## src/rtl/radix4div_pkg.sv

```systemverilog
// radix4div_pkg: shared widths, iteration count and FSM encoding for the
// radix-4 restoring divider (16-bit dividend / 8-bit divisor).
package radix4div_pkg;

    localparam int DIVIDEND_W = 16;
    localparam int DIVISOR_W  = 8;
    localparam int REM_W      = 10;   // partial remainder, wide enough for 3D
    localparam int ITERATIONS = 8;    // DIVIDEND_W / 2 digits
    localparam int CNT_W      = $clog2(ITERATIONS);

    typedef enum logic [1:0] {
        S_IDLE = 2'd0,
        S_CALC = 2'd1,
        S_DONE = 2'd2
    } state_e;

endpackage

```

## src/rtl/radix4div_digit.sv

```systemverilog
// radix4div_digit: one radix-4 quotient digit selection step.
// Picks the largest k in {0,1,2,3} with k*D <= R' and returns R' - k*D.
// Ports:
//   r_sh  in  10  shifted partial remainder R'
//   d     in   8  divisor D
//   d2    in   9  2D
//   d3    in  10  3D
//   k     out  2  quotient digit
//   r_out out 10  R' - k*D
module radix4div_digit
    import radix4div_pkg::*;
(
    input  logic [REM_W-1:0]     r_sh,
    input  logic [DIVISOR_W-1:0] d,
    input  logic [DIVISOR_W:0]   d2,
    input  logic [REM_W-1:0]     d3,
    output logic [1:0]           k,
    output logic [REM_W-1:0]     r_out
);

    logic [REM_W-1:0] d1_ext;
    logic [REM_W-1:0] d2_ext;

    assign d1_ext = {2'b00, d};
    assign d2_ext = {1'b0, d2};

    // Full-width compares: no multiple is truncated before comparison.
    always_comb begin
        k     = 2'd0;
        r_out = r_sh;
        if (r_sh >= d3) begin
            k     = 2'd3;
            r_out = r_sh - d3;
        end else if (r_sh >= d2_ext) begin
            k     = 2'd2;
            r_out = r_sh - d2_ext;
        end else if (r_sh >= d1_ext) begin
            k     = 2'd1;
            r_out = r_sh - d1_ext;
        end
    end

endmodule

```

## src/rtl/radix4div.sv

```systemverilog
// radix4div: sequential unsigned radix-4 divider, 16-bit / 8-bit,
// two quotient bits per clock, 8 iterations, done 9 cycles after start.
// Ports:
//   clk       in   1  rising-edge clock
//   rst_n     in   1  synchronous active-low reset
//   start     in   1  request, accepted in IDLE or DONE
//   dividend  in  16  numerator, captured on accept
//   divisor   in   8  denominator, captured on accept
//   busy      out  1  high while iterating
//   done      out  1  one-cycle result-valid pulse
//   quotient  out 16  held until the next done
//   remainder out  8  held until the next done
//   dbz       out  1  divide-by-zero flag, valid with done
// Optional feature: define RADIX4DIV_DBZ_EN to short-circuit zero divisors
// straight to DONE with dbz=1, quotient=16'hFFFF, remainder=dividend[7:0].
// Without it dbz is tied low and zero divisors iterate normally.
module radix4div
    import radix4div_pkg::*;
(
    input  logic                  clk,
    input  logic                  rst_n,
    input  logic                  start,
    input  logic [DIVIDEND_W-1:0] dividend,
    input  logic [DIVISOR_W-1:0]  divisor,
    output logic                  busy,
    output logic                  done,
    output logic [DIVIDEND_W-1:0] quotient,
    output logic [DIVISOR_W-1:0]  remainder,
    output logic                  dbz
);

    state_e                state_q, state_d;
    logic [CNT_W-1:0]      cnt_q, cnt_d;
    logic [DIVIDEND_W-1:0] sr_q, sr_d;
    logic [DIVIDEND_W-1:0] quo_sr_q, quo_sr_d;
    logic [DIVISOR_W-1:0]  d_q, d_d;
    logic [REM_W-1:0]      d3_q, d3_d;
    logic [REM_W-1:0]      r_q, r_d;
    logic [DIVIDEND_W-1:0] quotient_q, quotient_d;
    logic [DIVISOR_W-1:0]  remainder_q, remainder_d;
    logic                  busy_q, busy_d;
    logic                  done_q, done_d;
`ifdef RADIX4DIV_DBZ_EN
    logic                  dbz_q, dbz_d;
`endif

    logic [REM_W-1:0]      r_sh;
    logic [REM_W-1:0]      r_nxt;
    logic [1:0]            k;
    logic [DIVISOR_W:0]    d2;
    logic [DIVIDEND_W-1:0] quo_nxt;
    logic                  accept;

    // R < D <= 255 after every step, so only R[7:0] carries into R'.
    assign r_sh    = REM_W'({r_q, sr_q[DIVIDEND_W-1 -: 2]});
    assign d2      = {d_q, 1'b0};
    assign quo_nxt = (quo_sr_q << 2) | DIVIDEND_W'(k);
    assign accept  = start && (state_q == S_IDLE || state_q == S_DONE);

    radix4div_digit u_digit (
        .r_sh  (r_sh),
        .d     (d_q),
        .d2    (d2),
        .d3    (d3_q),
        .k     (k),
        .r_out (r_nxt)
    );

    always_comb begin
        state_d     = state_q;
        cnt_d       = cnt_q;
        sr_d        = sr_q;
        quo_sr_d    = quo_sr_q;
        d_d         = d_q;
        d3_d        = d3_q;
        r_d         = r_q;
        quotient_d  = quotient_q;
        remainder_d = remainder_q;
`ifdef RADIX4DIV_DBZ_EN
        dbz_d       = dbz_q;
`endif
        case (state_q)
            S_IDLE, S_DONE: begin
                state_d = S_IDLE;
                if (accept) begin
                    sr_d     = dividend;
                    d_d      = divisor;
                    d3_d     = {2'b00, divisor} + {1'b0, divisor, 1'b0};
                    r_d      = '0;
                    quo_sr_d = '0;
                    cnt_d    = CNT_W'(ITERATIONS - 1);
                    state_d  = S_CALC;
`ifdef RADIX4DIV_DBZ_EN
                    if (divisor == '0) begin
                        state_d     = S_DONE;
                        quotient_d  = '1;
                        remainder_d = dividend[DIVISOR_W-1:0];
                        dbz_d       = 1'b1;
                    end
`endif
                end
            end
            S_CALC: begin
                r_d      = r_nxt;
                quo_sr_d = quo_nxt;
                sr_d     = sr_q << 2;
                cnt_d    = cnt_q - 1'b1;
                if (cnt_q == '0) begin
                    state_d     = S_DONE;
                    quotient_d  = quo_nxt;
                    remainder_d = r_nxt[DIVISOR_W-1:0];
`ifdef RADIX4DIV_DBZ_EN
                    dbz_d       = 1'b0;
`endif
                end
            end
            default: state_d = S_IDLE;
        endcase
        // Status outputs are registered copies of the next state.
        busy_d = (state_d == S_CALC);
        done_d = (state_d == S_DONE);
    end

    always_ff @(posedge clk) begin
        if (!rst_n) begin
            state_q     <= S_IDLE;
            cnt_q       <= '0;
            sr_q        <= '0;
            quo_sr_q    <= '0;
            d_q         <= '0;
            d3_q        <= '0;
            r_q         <= '0;
            quotient_q  <= '0;
            remainder_q <= '0;
            busy_q      <= 1'b0;
            done_q      <= 1'b0;
`ifdef RADIX4DIV_DBZ_EN
            dbz_q       <= 1'b0;
`endif
        end else begin
            state_q     <= state_d;
            cnt_q       <= cnt_d;
            sr_q        <= sr_d;
            quo_sr_q    <= quo_sr_d;
            d_q         <= d_d;
            d3_q        <= d3_d;
            r_q         <= r_d;
            quotient_q  <= quotient_d;
            remainder_q <= remainder_d;
            busy_q      <= busy_d;
            done_q      <= done_d;
`ifdef RADIX4DIV_DBZ_EN
            dbz_q       <= dbz_d;
`endif
        end
    end

    assign busy      = busy_q;
    assign done      = done_q;
    assign quotient  = quotient_q;
    assign remainder = remainder_q;
`ifdef RADIX4DIV_DBZ_EN
    assign dbz       = dbz_q;
`else
    assign dbz       = 1'b0;
`endif

endmodule

```

## config.mk

```make
export PLATFORM = asap7
export DESIGN_NAME = radix4div
export DESIGN_NICKNAME = d
export VERILOG_FILES = /design/src/rtl/radix4div_pkg.sv /design/src/rtl/radix4div_digit.sv /design/src/rtl/radix4div.sv
export SDC_FILE = /design/constraint.sdc
export NUM_CORES = 1
export LEC_CHECK = 0
export ABC_AREA = 1
export BUFFER_PORTS_ARGS = -buffer_cell BUFx2_ASAP7_75t_R
export CORE_MARGIN = 0.75
export CORE_UTILIZATION = 25
export CORNER = WC
export CTS_BUF_LIST = BUFx8_ASAP7_75t_R
export CTS_CLUSTER_SIZE = 8
export DETAILED_ROUTE_END_ITERATION = 12
export GPL_TIMING_DRIVEN = 0
export HOLD_SLACK_MARGIN = 3.0
export SETUP_SLACK_MARGIN = 5.0
export SLEW_MARGIN = 20
export SYNTH_ARGS = -nofsm -noshare
export SYNTH_HDL_FRONTEND = slang
export SYNTH_SLANG_ARGS = --single-unit
export TNS_END_PERCENT = 20
```

## constraint.sdc

```tcl
# times in ps, capacitances in fF
create_clock -name clk -period 555 [get_ports clk]
set_clock_uncertainty 20 [all_clocks]
set_input_delay 27.75 -clock clk [delete_from_list [all_inputs] [get_ports clk]]
set_output_delay 27.75 -clock clk [all_outputs]
set_load 1 [all_outputs]
```

Word-level counts from Yosys, hierarchy flattened:

Index checks and enable logic that the tools add are counted.

* $add $sub $neg: 5
* multipliers: 0
* divide/modulo/power cells: 0
* order comparisons: 3
* eq/ne operators: 5
* shift-type cells: 0
* mux-type cells: 17
* bitwise gates (word level): 1
* reductions and logical operators: 9

Operators with widths (number)
* two-way mux 8 bit: 4
* case mux 16 bit (2 select lines): 1
* case mux 14 bit (2 select lines): 1
* subtractor 8 bit: 3
* two-way mux 16 bit: 1
* OR 16 x 2 -> 16 bit: 1
* case mux 8 bit (2 select lines): 1
* two-way mux 14 bit: 1
* adder 8 x 9 -> 10 bit: 1
* >= comparator 10 bit: 1
* >= comparator 10 x 8 -> 1 bit: 1
* >= comparator 10 x 9 -> 1 bit: 1
* two-way mux 2 bit: 3
* case mux 3 bit (2 select lines): 1
* AND reduction 2 bit: 3
* equality test 2 x 1 -> 1 bit (second input constant): 2
* equality test 2 bit (second input constant): 2
* case mux 2 bit (2 select lines): 1
* logical NOT 3 bit: 1
* two-way mux 3 bit: 1
* subtractor 3 x 1 -> 3 bit (second input constant): 1
* logical NOT 2 bit: 1
* two-way mux 1 bit: 2
* inequality test 2 bit (second input constant): 1
* 4 further kinds: 4

* register bits: 87
* bits in latches: 0
* bits in writable memories: 0
* ROM bits: 0
* input bits: 27
* output and inout bits: 27
* word-level logic and storage cells: 51
* memories: 0

Longest topological paths before layout:

Gate-level depths: netlist of the first run.

* depth after elaboration: 6
* depth in mapped cells: 13
* mapped depth without buffers: 12

Hierarchy:

Synthesis of the first run repeated with hierarchy kept, for this count alone.

* cells, all modules: 739
* area, all modules: 87.670 um2

By module, submodules not included
* radix4div: times used 1, cells an instance 442, area each 55.856 um2, seq. area each 24.494 um2
* radix4div_digit: times used 1, cells an instance 297, area each 31.814 um2, seq. area each 0.000 um2

Least setup slack after synthesis of the first run:

Ideal clock, no wire load.

* kind: flip-flop to flip-flop
* start point: register d_q[0]
* end point: register remainder_q[5] (netlist: remainder[5])
* setup time: 28.0 ps
* data arrival time: 526.7 ps
* data required time: 507.0 ps
* setup slack: -19.7 ps
* stages on the path, launching flop included: 13
* path buffers: 0
* clock period less this slack: 574.7 ps
* path through: DFFHQNx1 > INVx1 > NAND2x1 > INVx1 > FAx1 > INVx1 > FAx1 > AND2x2 > AO21x1 > XOR2x2 > NAND2x1 > AO21x1 > AND2x2

* cells in the longest elaborated chain, start to end: 4
* elaborated cells on any way between the ends: 7
* those cells by class: add/sub (2); order compare (2); mux (3)

Ends and longest elaborated chain
* from (decl): line radix4div.sv:36 `logic [DIVISOR_W-1:0] d_q, d_d;`
* from (signal assigned): line radix4div.sv:130 `d_q <= '0;`
* from (signal assigned): line radix4div.sv:145 `d_q <= d_d;`
* subtractor 8 bit or >= comparator 10 x 8 -> 1 bit (tied branches): line radix4div_digit.sv:39, radix4div_digit.sv:37
* two-way mux 8 bit: line radix4div_digit.sv:37 `end else if (r_sh >= d1_ext) begin`
* two-way mux 8 bit (*): line radix4div_digit.sv:34 `end else if (r_sh >= d2_ext) begin`
* two-way mux 8 bit (*): line radix4div_digit.sv:31 `if (r_sh >= d3) begin`
* to (signal assigned): line radix4div.sv:149 `remainder_q <= remainder_d;`
* to (decl): line radix4div.sv:40 `logic [DIVISOR_W-1:0] remainder_q, remainder_d;`

Every way passes the cells marked *; elsewhere a longest branch is shown, timed or not.
A chain may end at the register's enable or synchronous reset.

Final worst setup path of the first run:

* start point: register sr_q[14]
* end point: register r_q[7]

* cells in the longest elaborated chain, start to end: 5
* elaborated cells on any way between the ends: 10
* those cells by class: add/sub (3); order compare (3); mux (4)

Ends and longest elaborated chain
* from (decl): line radix4div.sv:34 `logic [DIVIDEND_W-1:0] sr_q, sr_d;`
* from (signal assigned): line radix4div.sv:143 `sr_q <= sr_d;`
* subtractor 8 bit or >= comparator 10 x 8 -> 1 bit (tied branches): line radix4div_digit.sv:39, radix4div_digit.sv:37
* two-way mux 8 bit: line radix4div_digit.sv:37
* two-way mux 8 bit: line radix4div_digit.sv:34
* two-way mux 8 bit (*): line radix4div_digit.sv:31
* case mux 8 bit (2 select lines) (*): line radix4div.sv:82 `case (state_q)`
* to (signal assigned): line radix4div.sv:147 `r_q <= r_d;`
* to (decl): line radix4div.sv:38 `logic [REM_W-1:0] r_q, r_d;`

Marked as above.

==> flow_summary_export.csv, run 1 <==
group,metric,value,unit
synthesis,synth.cell_area,81.8,sq um
cells_and_area,nets,801,
sta,worst_pin_slew,131,ps
power,p_comb_share,70.2,%
die,die_w,19.6,um
route,wirelength,1.73,mm
power,switching_power,0.000468,W
sta,hold_viol_final,0,
cells_and_area,drive_gt1_share,37.0,%
worst_setup_path,crit_fanout,3,
clock_tree,cts_made_buffers,9,
synthesis,synthTopCellsByCount,"105 x INVx1, 84 x DFFHQNx1, 54 x NOR2x1, 50 x NAND2x1, 48 x AO21x1",
worst_setup_path,required,590,ps
global_routing,grt.total_usage,5.59,%
worst_setup_path,r2r_slack,9,ps
worst_setup_path,critPathLaunchType,"register",
synthesis,synth_area_leaders,"DFFHQNx1 30%, AOI21x1 6.7%, NOR2x1 5.8%",
cells_and_area,utilization,29.4,%
sta,min_period_over_period,98.3,%
synthesis,yosysMostFrequentCell,"INVx1",
synthesis,yosysUniqueCellTypes,37,
global_routing,grt_pass1_vias,5253,
cells_and_area,n_fill_cell,1461,
synthesis,synthCells,680,
sta,fin_crit,546,ps
place,hpwlAfterDp,1.38,mm
synthesis,seq_area_frac_synth,29.9,%
power,swShare,47.4,%
cells_and_area,antennaDiodeCount,0,
power,ir_drop,2640,uV
sta,setup_violations,0,
power,p_leak,1150,nW
clock_tree,clk_latency,80,ps
power,powerDensity,10500,nW/um^2
worst_setup_path,end_kind,"register",
route,ant_nets,0,
power,p_seq_share,18.4,%
die,num_rows,66,
power,intPower,0.000518,W
die,num_io_pins,54,
clock_tree,clk_transition_reported_paths,28,ps
cells_and_area,area_delta_synth_final,15.4,%
sta,slew_violations,0,
die,dieArea,384,sq um
synthesis,synth-seq-cells,84,
place,post-place-ws,-58.2,ps
route,drc,0,
die,start_util,25.5,%
sta,holdWs,5.52,ps
clock_tree,htree_num_levels,3,
hold_path,hp-class,"input port to register",
worst_setup_path,crit_type,"register to register",
power,p_clk_share,11.4,%
synthesis,synthesis.nets,712,
run,drv_cap,0,
synthesis,ys_async_sr_fraction,0,%
global_routing,overflow,0,
synthesis,synth_warnings,1,
synthesis,synthDominantCellAreaShare,29.9,%
route,drtIter0Drc,129,
run_status,status,"finished clean",
sta,rsz0062_at_grt,"yes",
synthesis,yosys_most_used_dff,"DFFHQNx1",
route,first_pass_iters,4,
place,numPortBuffers,50,
die,die_y,19.6,um
clock_tree,ctsLongestPathBuffers,2,
die,fp.coreArea,321,sq um
sta,clock.fmax,1830,MHz
route,detail_route.vias_per_cell,6.34,
clock_tree,clockRootBuffer,"BUFx8",
worst_setup_path,crit_arrival,580,ps
sta,relSlewSlack,59.0,%
place,gp_congestion,0.546,
global_routing,grt_max_degree,17,
synthesis,syn_avg_cell_area,0.120,sq um
clock_tree,cts_tree,"built",
route,vias,5746,
route,routedWlPerCell,1.91,um
clock_tree,clock-sinks,84,
sta,setup_ws,9.36,ps
global_routing,grt_pass1_wl,2.73,mm
synthesis,yosysTopAreaCell,"DFFHQNx1",
-- through the flow --
stage	setup TNS [ps]	total power (W)	instance area (sq um)	std cells
after floorplan	-12.7	0.000772	81.9	680
after global routing	-45.8	0.00103	94.4	906
after detailed placement	-575	0.000849	89.3	862
after CTS	0	0.000978	93.6	897
final	0	0.000987	94.4	906
after global placement	-500	0.000846	89.3	862
-- state kept, by name (all words and copies together) (netlist names) --
name / count
cnt_q: 3
d3_q: 9
d_q: 8
quo_sr_q: 14
quotient: 16
r_q: 8
remainder: 8
sr_q: 16
state_q: 2
-- cells in the final DEF (no fill, tap or decap), types with 6 or more instances in the layout --
cell type | netlist | layout
BUFx2 | 34 | 108
INVx1 | 105 | 103
DFFHQNx1 | 84 | 82
NOR2x1 | 54 | 53
AO21x1 | 48 | 48
AOI21x1 | 47 | 47
NAND2x1 | 50 | 47
AND2x2 | 45 | 45
OAI21x1 | 35 | 35
OA21x2 | 26 | 26
XOR2x2 | 25 | 25
AO32x1 | 25 | 25
XNOR2x2 | 15 | 15
AO22x1 | 13 | 13
NAND3x1 | 12 | 12
BUFx8 | 0 | 10
BUFx6f | 8 | 9
INVx2 | 7 | 7
NAND2x2 | 4 | 7
OA211x2 | 7 | 7
BUFx3 | 3 | 6
-- metal layers --
metal  share of wire (%)  global-route usage, %  wire, um  vias to the layer above
M7                     0                      0         0                        -
M1                     -                      -         -                     2358
M3                    45                   10.5       788                      210
M5                   2.5                   1.55        44                        0
M2                    46                   14.2       799                     3140
M6                     0                      0         0                        0
M4                   5.8                  0.984       100                       38
-- cells by family after synthesis --
kind of cell / synth area share (%)
compound gates: 27.7
xor+xnor: 8.05
fa+ha+maj: 1.57
buf+inv: 11.4
flops: 29.9
other cells: 0.0535
simple gates: 21.3
-- path summary, 6_finish.rpt --
check | from | endpoint | cells after the start
worst max register to register | sr_q[14]$_SDFFE_PN0P_ | r_q[7]$_SDFFE_PN0P_ | 12
worst min-delay path | divisor[5] | d_q[5]$_SDFFE_PN0P_ | 3
worst min register to register | quo_sr_q[3]$_SDFFE_PN0P_ | quotient[5]$_SDFFE_PN0P_ | 2
worst max-delay path | sr_q[14]$_SDFFE_PN0P_ | r_q[7]$_SDFFE_PN0P_ | 12
-- final cells by class --
| type | instances | area [sq um] | share of cell area (%) |
|---|---|---|---|
| multi-input cells | 435 | 48.2 | 51.1 |
| repair buffers | 78 | 5.80 | 6.15 |
| inverters | 114 | 5.21 | 5.51 |
| clock buffers | 10 | 1.75 | 1.85 |
| tie cells | 1 | 0.0437 | 0.0463 |
| flip-flops and latches | 84 | 24.5 | 26.0 |
| plain buffers | 46 | 4.17 | 4.42 |
| clock inverters | 6 | 0.860 | 0.911 |
| well taps | 132 | 3.85 | 4.08 |
-- power groups by stage --
stage / Sequential, W / Clock [W] / Combinational, W
floorplan: 0.000185 / 0 / 0.000587
global placement: 0.000187 / 0 / 0.000660
detailed placement: 0.000187 / 0 / 0.000663
CTS: 0.000181 / 0.000115 / 0.000682
global route: 0.000182 / 0.000119 / 0.000728
finish: 0.000181 / 0.000113 / 0.000693
-- critical path, cell delays in order (launching register included) --
cell,delay (ps)
DFFHQNx1,103
NAND2x2,33
INVx3,18
FAx1,48
INVx1,35
FAx1,58
BUFx3,45
NAND2x1,13
NAND2x1,22
XNOR2x2,62
NAND2x2,25
NAND3x1,19
AOI21x1,19
-- repair_timing --
item / CTS / global route
hold endpoints to repair: 10 / 0
hold buffers: 14 / 0
resized for setup: 3 / 5
setup buffers: 5 / 9
setup endpoints to repair: 20 / 19
pin swaps: 4 / 16
Power figures use the tool's default switching activity.
==> inputs of run 2 (changes only) <==
Settings changed: ABC_AREA 1 to default.
==> flow_summary_export.csv, run 2 <==
group,metric,value,unit
worst_setup_path,crit_chain,"INVx2, AND2x4, FAx1, INVx1, MAJx2, AO21x1, NAND2x1, AO21x2, BUFx6f, OR3x1, OA221x2, AO32x1, BUFx2",
power,intPower,0.000451,W
cells_and_area,nets,756,
sta,fin_crit,582,ps
cells_and_area,layout_common_cells,"139 x BUFx2, 82 x DFFHQNx1, 68 x INVx1",
global_routing,overflow,0,
synthesis,synth_area_leaders,"DFFHQNx1 31%, OA211x2 7.3%, BUFx2 6.7%",
worst_setup_path,end_kind,"register",
place,dp_cells,813,
worst_setup_path,required,610,ps
route,drc,0,
sta,worst_pin_slew,112,ps
run,drv_cap,0,
power,p_total,0.000700,W
synthesis,seq_area_frac_synth,30.7,%
synthesis,yosysUniqueCellTypes,51,
route,vias,5662,
synthesis,yosys_most_used_dff,"DFFHQNx1",
die,start_util,25.5,%
cells_and_area,n_fill_cell,1423,
place,gp_congestion,0.545,
sta,slew_violations,0,
synthesis,synth_warnings,1,
sta,hold_viol_final,0,
worst_setup_path,crit_path_max_incr_delay,87,ps
route,first_pass_iters,4,
cells_and_area,multi_input_area,44.8,sq um
cells_and_area,drive_gt1_share,53.6,%
synthesis,synthesis.nets,665,
sta,relSlewSlack,64.9,%
sta,setup_ws,-26.7,ps
route,drtIter0Drc,98,
synthesis,synthDominantCellAreaShare,30.7,%
clock_tree,cts_made_buffers,9,
die,dieArea,375,sq um
synthesis,ys_async_sr_fraction,0,%
power,switching_power,0.000248,W
place,hpwlAfterDp,1.32,mm
power,p_seq_share,25.6,%
power,ir_drop,2580,uV
synthesis,synth.cell_area,79.7,sq um
worst_setup_path,crit_fanout,4,
route,detail_route.vias_per_cell,6.61,
route,routedWlPerCell,2.00,um
clock_tree,clk_latency,79,ps
hold_path,hp-class,"input port to register",
die,num_rows,65,
clock_tree,cts_tree,"built",
synthesis,yosysMostFrequentCell,"DFFHQNx1",
power,swShare,35.4,%
global_routing,grt.total_usage,5.54,%
sta,min_period_over_period,105,%
worst_setup_path,critPathLaunchType,"register",
worst_setup_path,crit_type,"register to register",
clock_tree,clockRootBuffer,"BUFx8",
run_status,violations,"setup timing",
sta,tns,-195,ps
cells_and_area,antennaDiodeCount,0,
synthesis,yosysTopAreaCell,"DFFHQNx1",
global_routing,grt_max_degree,14,
sta,clock.fmax,1720,MHz
clock_tree,clk_transition_reported_paths,25,ps
die,die_w,19.4,um
global_routing,grt_pass1_wl,2.60,mm
cells_and_area,finalNonFillerCells,857,
power,p_comb_share,60.1,%
cells_and_area,final_common_cell,"BUFx2",
run_status,status,"finished with violations",
worst_setup_path,cpLargestDelayFamily,"compound AO/OA/AOI/OAI gates",
cells_and_area,seq_area,24.5,sq um
route,ant_nets,0,
worst_setup_path,cp_num_buf_inv,4,
clock_tree,htree_num_levels,3,
die,num_io_pins,54,
worst_setup_path,critPathSlowestCell,"DFFHQNx1",
sta,rsz0062_at_grt,"yes",
cells_and_area,area_delta_synth_final,15.6,%
power,powerDensity,7590,nW/um^2
route,wirelength,1.71,mm
place,numPortBuffers,50,
cells_and_area,utilization,29.5,%
die,die_y,19.4,um
sta,setup_violations,12,
synthesis,synth-seq-cells,84,
synthesis,synthCells,633,
power,p_leak,1180,nW
synthesis,syn_avg_cell_area,0.126,sq um
die,fp.coreArea,313,sq um
power,p_clk_share,14.2,%
synthesis,synthTopCellsByCount,"84 x DFFHQNx1, 73 x BUFx2, 72 x INVx1, 50 x OA211x2, 49 x AND2x2",
global_routing,grt_pass1_vias,5050,
clock_tree,clock-sinks,84,
clock_tree,ctsLongestPathBuffers,2,
worst_setup_path,crit_arrival,637,ps
## run 2: cell count changes in the layout (fill, tap and decap cells not counted), sizes merged, moves of 18 or more
| cell | delta |
|---|---|
| NOR2 | -47 |
| AOI21 | -45 |
| OAI21 | -27 |
| AO21 | -18 |
| INV | -39 |
| OA211 | +43 |
| BUF | +40 |
## run 2: tightest hold or removal path: stages
cell and delay, ps:
BUFx2 40, AND3x1 32, AO21x1 26
## run 2: final timing paths
check	startpoint	to	slack (ps)	depth (start not counted)
worst max-delay path	d_q[0]$_SDFFE_PN0P_	r_q[4]$_SDFFE_PN0P_	-27	13
worst min-delay path	rst_n	remainder[3]$_SDFFE_PN0P_	10	3
worst max register to register	d_q[0]$_SDFFE_PN0P_	r_q[4]$_SDFFE_PN0P_	-27	13
worst min register to register	quo_sr_q[12]$_SDFFE_PN0P_	quo_sr_q[12]$_SDFFE_PN0P_	89	2
## run 2: logic make-up (layout without fill, tap and decap cells)
| logic type | after synthesis | in the layout | synth area share, % |
|---|---|---|---|
| compound gates | 179 | 179 | 27.1 |
| simple gates | 153 | 153 | 17.7 |
| buf+inv | 160 | 254 | 13.2 |
| xor+xnor | 41 | 41 | 8.28 |
| other cells | 1 | 1 | 0.0549 |
| fa+ha+maj | 15 | 15 | 2.93 |
| flops | 84 | 84 | 30.7 |
## run 2: repair_timing
| action | 4_1_cts | 5_1_grt |
|---|---|---|
| hold endpoints to repair | 4 | 1 |
| endpoints found under the setup margin | 19 | 19 |
| setup buffers | 22 | 4 |
| resized for setup | 13 | 6 |
| hold buffers | 5 | 1 |
| pin swaps | 14 | 20 |
## run 2: layout make-up
type | count | area share (%)
tie cells | 1 | 0.0475
inverters | 76 | 3.78
clock inverters | 4 | 0.348
plain buffers | 82 | 7.70
repair buffers | 82 | 6.87
multi-input cells | 388 | 48.6
clock buffers | 10 | 1.90
flip-flops and latches | 84 | 26.6
well taps | 130 | 4.11
## run 2: routing by layer
| layer | vias to the layer above | GRT usage [%] | wire length [um] |
|---|---|---|---|
| M1 | 2294 | - | - |
| M2 | 3058 | 13.6 | 746 |
| M3 | 266 | 10.4 | 778 |
| M4 | 44 | 1.94 | 153 |
| M5 | 0 | 1.02 | 33 |
| M6 | 0 | 0 | 0 |
| M7 | - | 0 | 0 |
## run 2: stage by stage
stage                     area, sq um  hold slack [ps]  setup WS, ps
after floorplan                  79.8             45.8         -40.7
after global placement           87.2             70.7         -81.0
after detailed placement         87.2             70.7         -78.6
after CTS                        91.8             3.37         -26.0
after global routing             92.2             7.95         -42.3
final                            92.2             10.5         -26.7
## run 2: power by group through the flow
stage          Sequential (W)   Clock, W  Combinational (W)
3_5_place_dp         0.000184          0           0.000370
6_report             0.000179  0.0000997           0.000421
4_1_cts              0.000179   0.000102           0.000416
3_3_place_gp         0.000184          0           0.000370
5_1_grt              0.000180   0.000106           0.000437
2_1_floorplan        0.000182          0           0.000324
==> inputs of run 3 (changes only) <==
Settings changed: REMOVE_ABC_BUFFERS from default to 1.
==> flow_summary_export.csv, run 3 (same netlist as run 2, synthesis figures left out) <==
group,metric,value,unit
run_status,status,"finished with violations",
run_status,violations,"setup timing",
clock_tree,clock-sinks,84,
global_routing,grt_max_degree,33,
sta,clock.fmax,1740,MHz
route,drtIter0Drc,133,
clock_tree,ctsLongestPathBuffers,2,
run,drv_cap,0,
global_routing,grtUsagem2,12.0,%
route,detail_route.vias_per_cell,6.77,
cells_and_area,layout_common_cells,"76 x DFFHQNx1, 74 x BUFx2, 70 x INVx1",
sta,fin_crit,576,ps
clock_tree,cts_made_buffers,9,
die,die_y,19.4,um
sta,setup_violations,2,
sta,hold_viol_final,0,
cells_and_area,finalInstanceArea,87.1,sq um
global_routing,grt_pass1_vias,4869,
die,dieArea,375,sq um
worst_setup_path,crit_arrival,614,ps
route,ant_nets,0,
worst_setup_path,required,593,ps
power,p_seq_share,28.3,%
cells_and_area,area_delta_synth_final,9.22,%
worst_setup_path,critPathSlowestCell,"DFFHQNx1",
global_routing,grt_pass1_wl,2.38,mm
clock_tree,cts_tree,"built",
place,hpwlAfterDp,1.10,mm
place,gp_congestion,0.549,
clock_tree,htree_num_levels,3,
cells_and_area,final_common_cell,"DFFHQNx1",
global_routing,overflow,0,
worst_setup_path,cp_num_buf_inv,2,
clock_tree,clk_transition_reported_paths,27,ps
cells_and_area,antennaDiodeCount,0,
die,die_w,19.4,um
worst_setup_path,cpLargestDelayFamily,"adder cells",
power,switching_power,0.000239,W
cells_and_area,utilization,27.8,%
route,drc,0,
route,routedWlPerCell,1.90,um
sta,rsz0062_at_grt,"yes",
cells_and_area,n_fill_cell,1397,
sta,worst_pin_slew,177,ps
route,wirelength,1.50,mm
cells_and_area,nets,689,
die,num_io_pins,54,
hold_path,hp-class,"input port to register",
sta,setup_ws,-20.9,ps
die,fp.coreArea,313,sq um
worst_setup_path,crit_top_cell,"MAJx2",
power,swShare,36.4,%
global_routing,top_usage_layer,"M2",
worst_setup_path,end_kind,"register",
cells_and_area,drive_gt1_share,49.8,%
power,p_clk_share,14.7,%
clock_tree,clockRootBuffer,"BUFx8",
power,intPower,0.000417,W
sta,relSlewSlack,44.6,%
worst_setup_path,crit_chain,"INVx2, AND2x4, FAx1, INVx1, FAx1, MAJx2, MAJx2, MAJx2, MAJx2, XNOR2x2, NAND2x1, AO33x2",
global_routing,grt.total_usage,4.94,%
worst_setup_path,critPathLaunchType,"register",
power,p_leak,1070,nW
worst_setup_path,crit_path_max_incr_delay,87,ps
place,numPortBuffers,52,
route,first_pass_iters,4,
die,num_rows,65,
global_routing,use_m4,1.53,%
sta,slew_violations,0,
global_routing,grt_use_m3,9.36,%
sta,min_period_over_period,104,%
worst_setup_path,crit_fanout,2,
place,placed_cell_area,82.3,sq um
die,start_util,25.5,%
power,ir_drop,2020,uV
place,post-place-ws,-82.6,ps
power,p_comb_share,57.0,%
route,vias,5355,
worst_setup_path,crit_type,"register to register",
clock_tree,clk_latency,79,ps
power,powerDensity,7550,nW/um^2
sta,holdWs,9.62,ps
## run 3: per-layer routing
metal / wire [um] / vias to the layer above
M5: 28 / 0
M4: 112 / 39
M1: - / 2164
M3: 703 / 230
M7: 0 / -
M2: 654 / 2922
M6: 0 / 0
## run 3: area by class of cell
class	instances	area, sq um	share of cell area [%]
Clock buffer	9	1.57	1.81
Clock inverter	6	0.408	0.469
Inverter	76	3.50	4.02
Multi-Input combinational cell	389	44.9	51.6
Sequential cell	84	24.6	28.3
Tap cell	130	3.79	4.35
Tie cell	1	0.0437	0.0502
Timing Repair Buffer	96	8.22	9.44
## run 3: worst paths after layout
| check | from | endpoint | slack (ps) | cells after the start |
|---|---|---|---|---|
| worst max-delay path | d_q[0]$_SDFFE_PN0P_ | r_q[7]$_SDFFE_PN0P_ | -21 | 12 |
| worst min-delay path | divisor[6] | d3_q[9]$_SDFFE_PN0P_ | 10 | 3 |
| worst min register to register | quo_sr_q[12]$_SDFFE_PN0P_ | quo_sr_q[12]$_SDFFE_PN0P_ | 88 | 2 |
| worst max register to register | d_q[0]$_SDFFE_PN0P_ | r_q[7]$_SDFFE_PN0P_ | -21 | 12 |
## run 3: repair_timing
| action | CTS | global route |
|---|---|---|
| endpoints found under the hold margin | 8 | 0 |
| resized for setup | 17 | 0 |
| setup endpoints to repair | 30 | 17 |
| pin swaps | 19 | 9 |
| cloned | 1 | 0 |
| hold buffers | 8 | 0 |
| setup buffers | 19 | 2 |
## run 3: worst min-delay path, stage by stage
cell,delay (ps)
BUFx2,31
OA21x2,38
OA21x2,34
## run 3: power by group through the flow
| stage | registers [W] | logic (W) | clock network, W |
|---|---|---|---|
| 5_1_grt | 0.000188 | 0.000390 | 0.000103 |
| 2_1_floorplan | 0.000190 | 0.000288 | 0 |
| 6_report | 0.000186 | 0.000375 | 0.0000964 |
| 3_3_place_gp | 0.000194 | 0.000332 | 0 |
| 4_1_cts | 0.000186 | 0.000372 | 0.0000987 |
| 3_5_place_dp | 0.000193 | 0.000335 | 0 |
## run 3: per-stage QoR
step,total power [W],setup TNS (ps),std cells
after floorplan,0.000478,-913,549
after global placement,0.000526,-5655,731
after detailed placement,0.000529,-1119,746
after CTS,0.000657,-59.4,789
after global routing,0.000680,-184,791
final,0.000657,-35.8,791
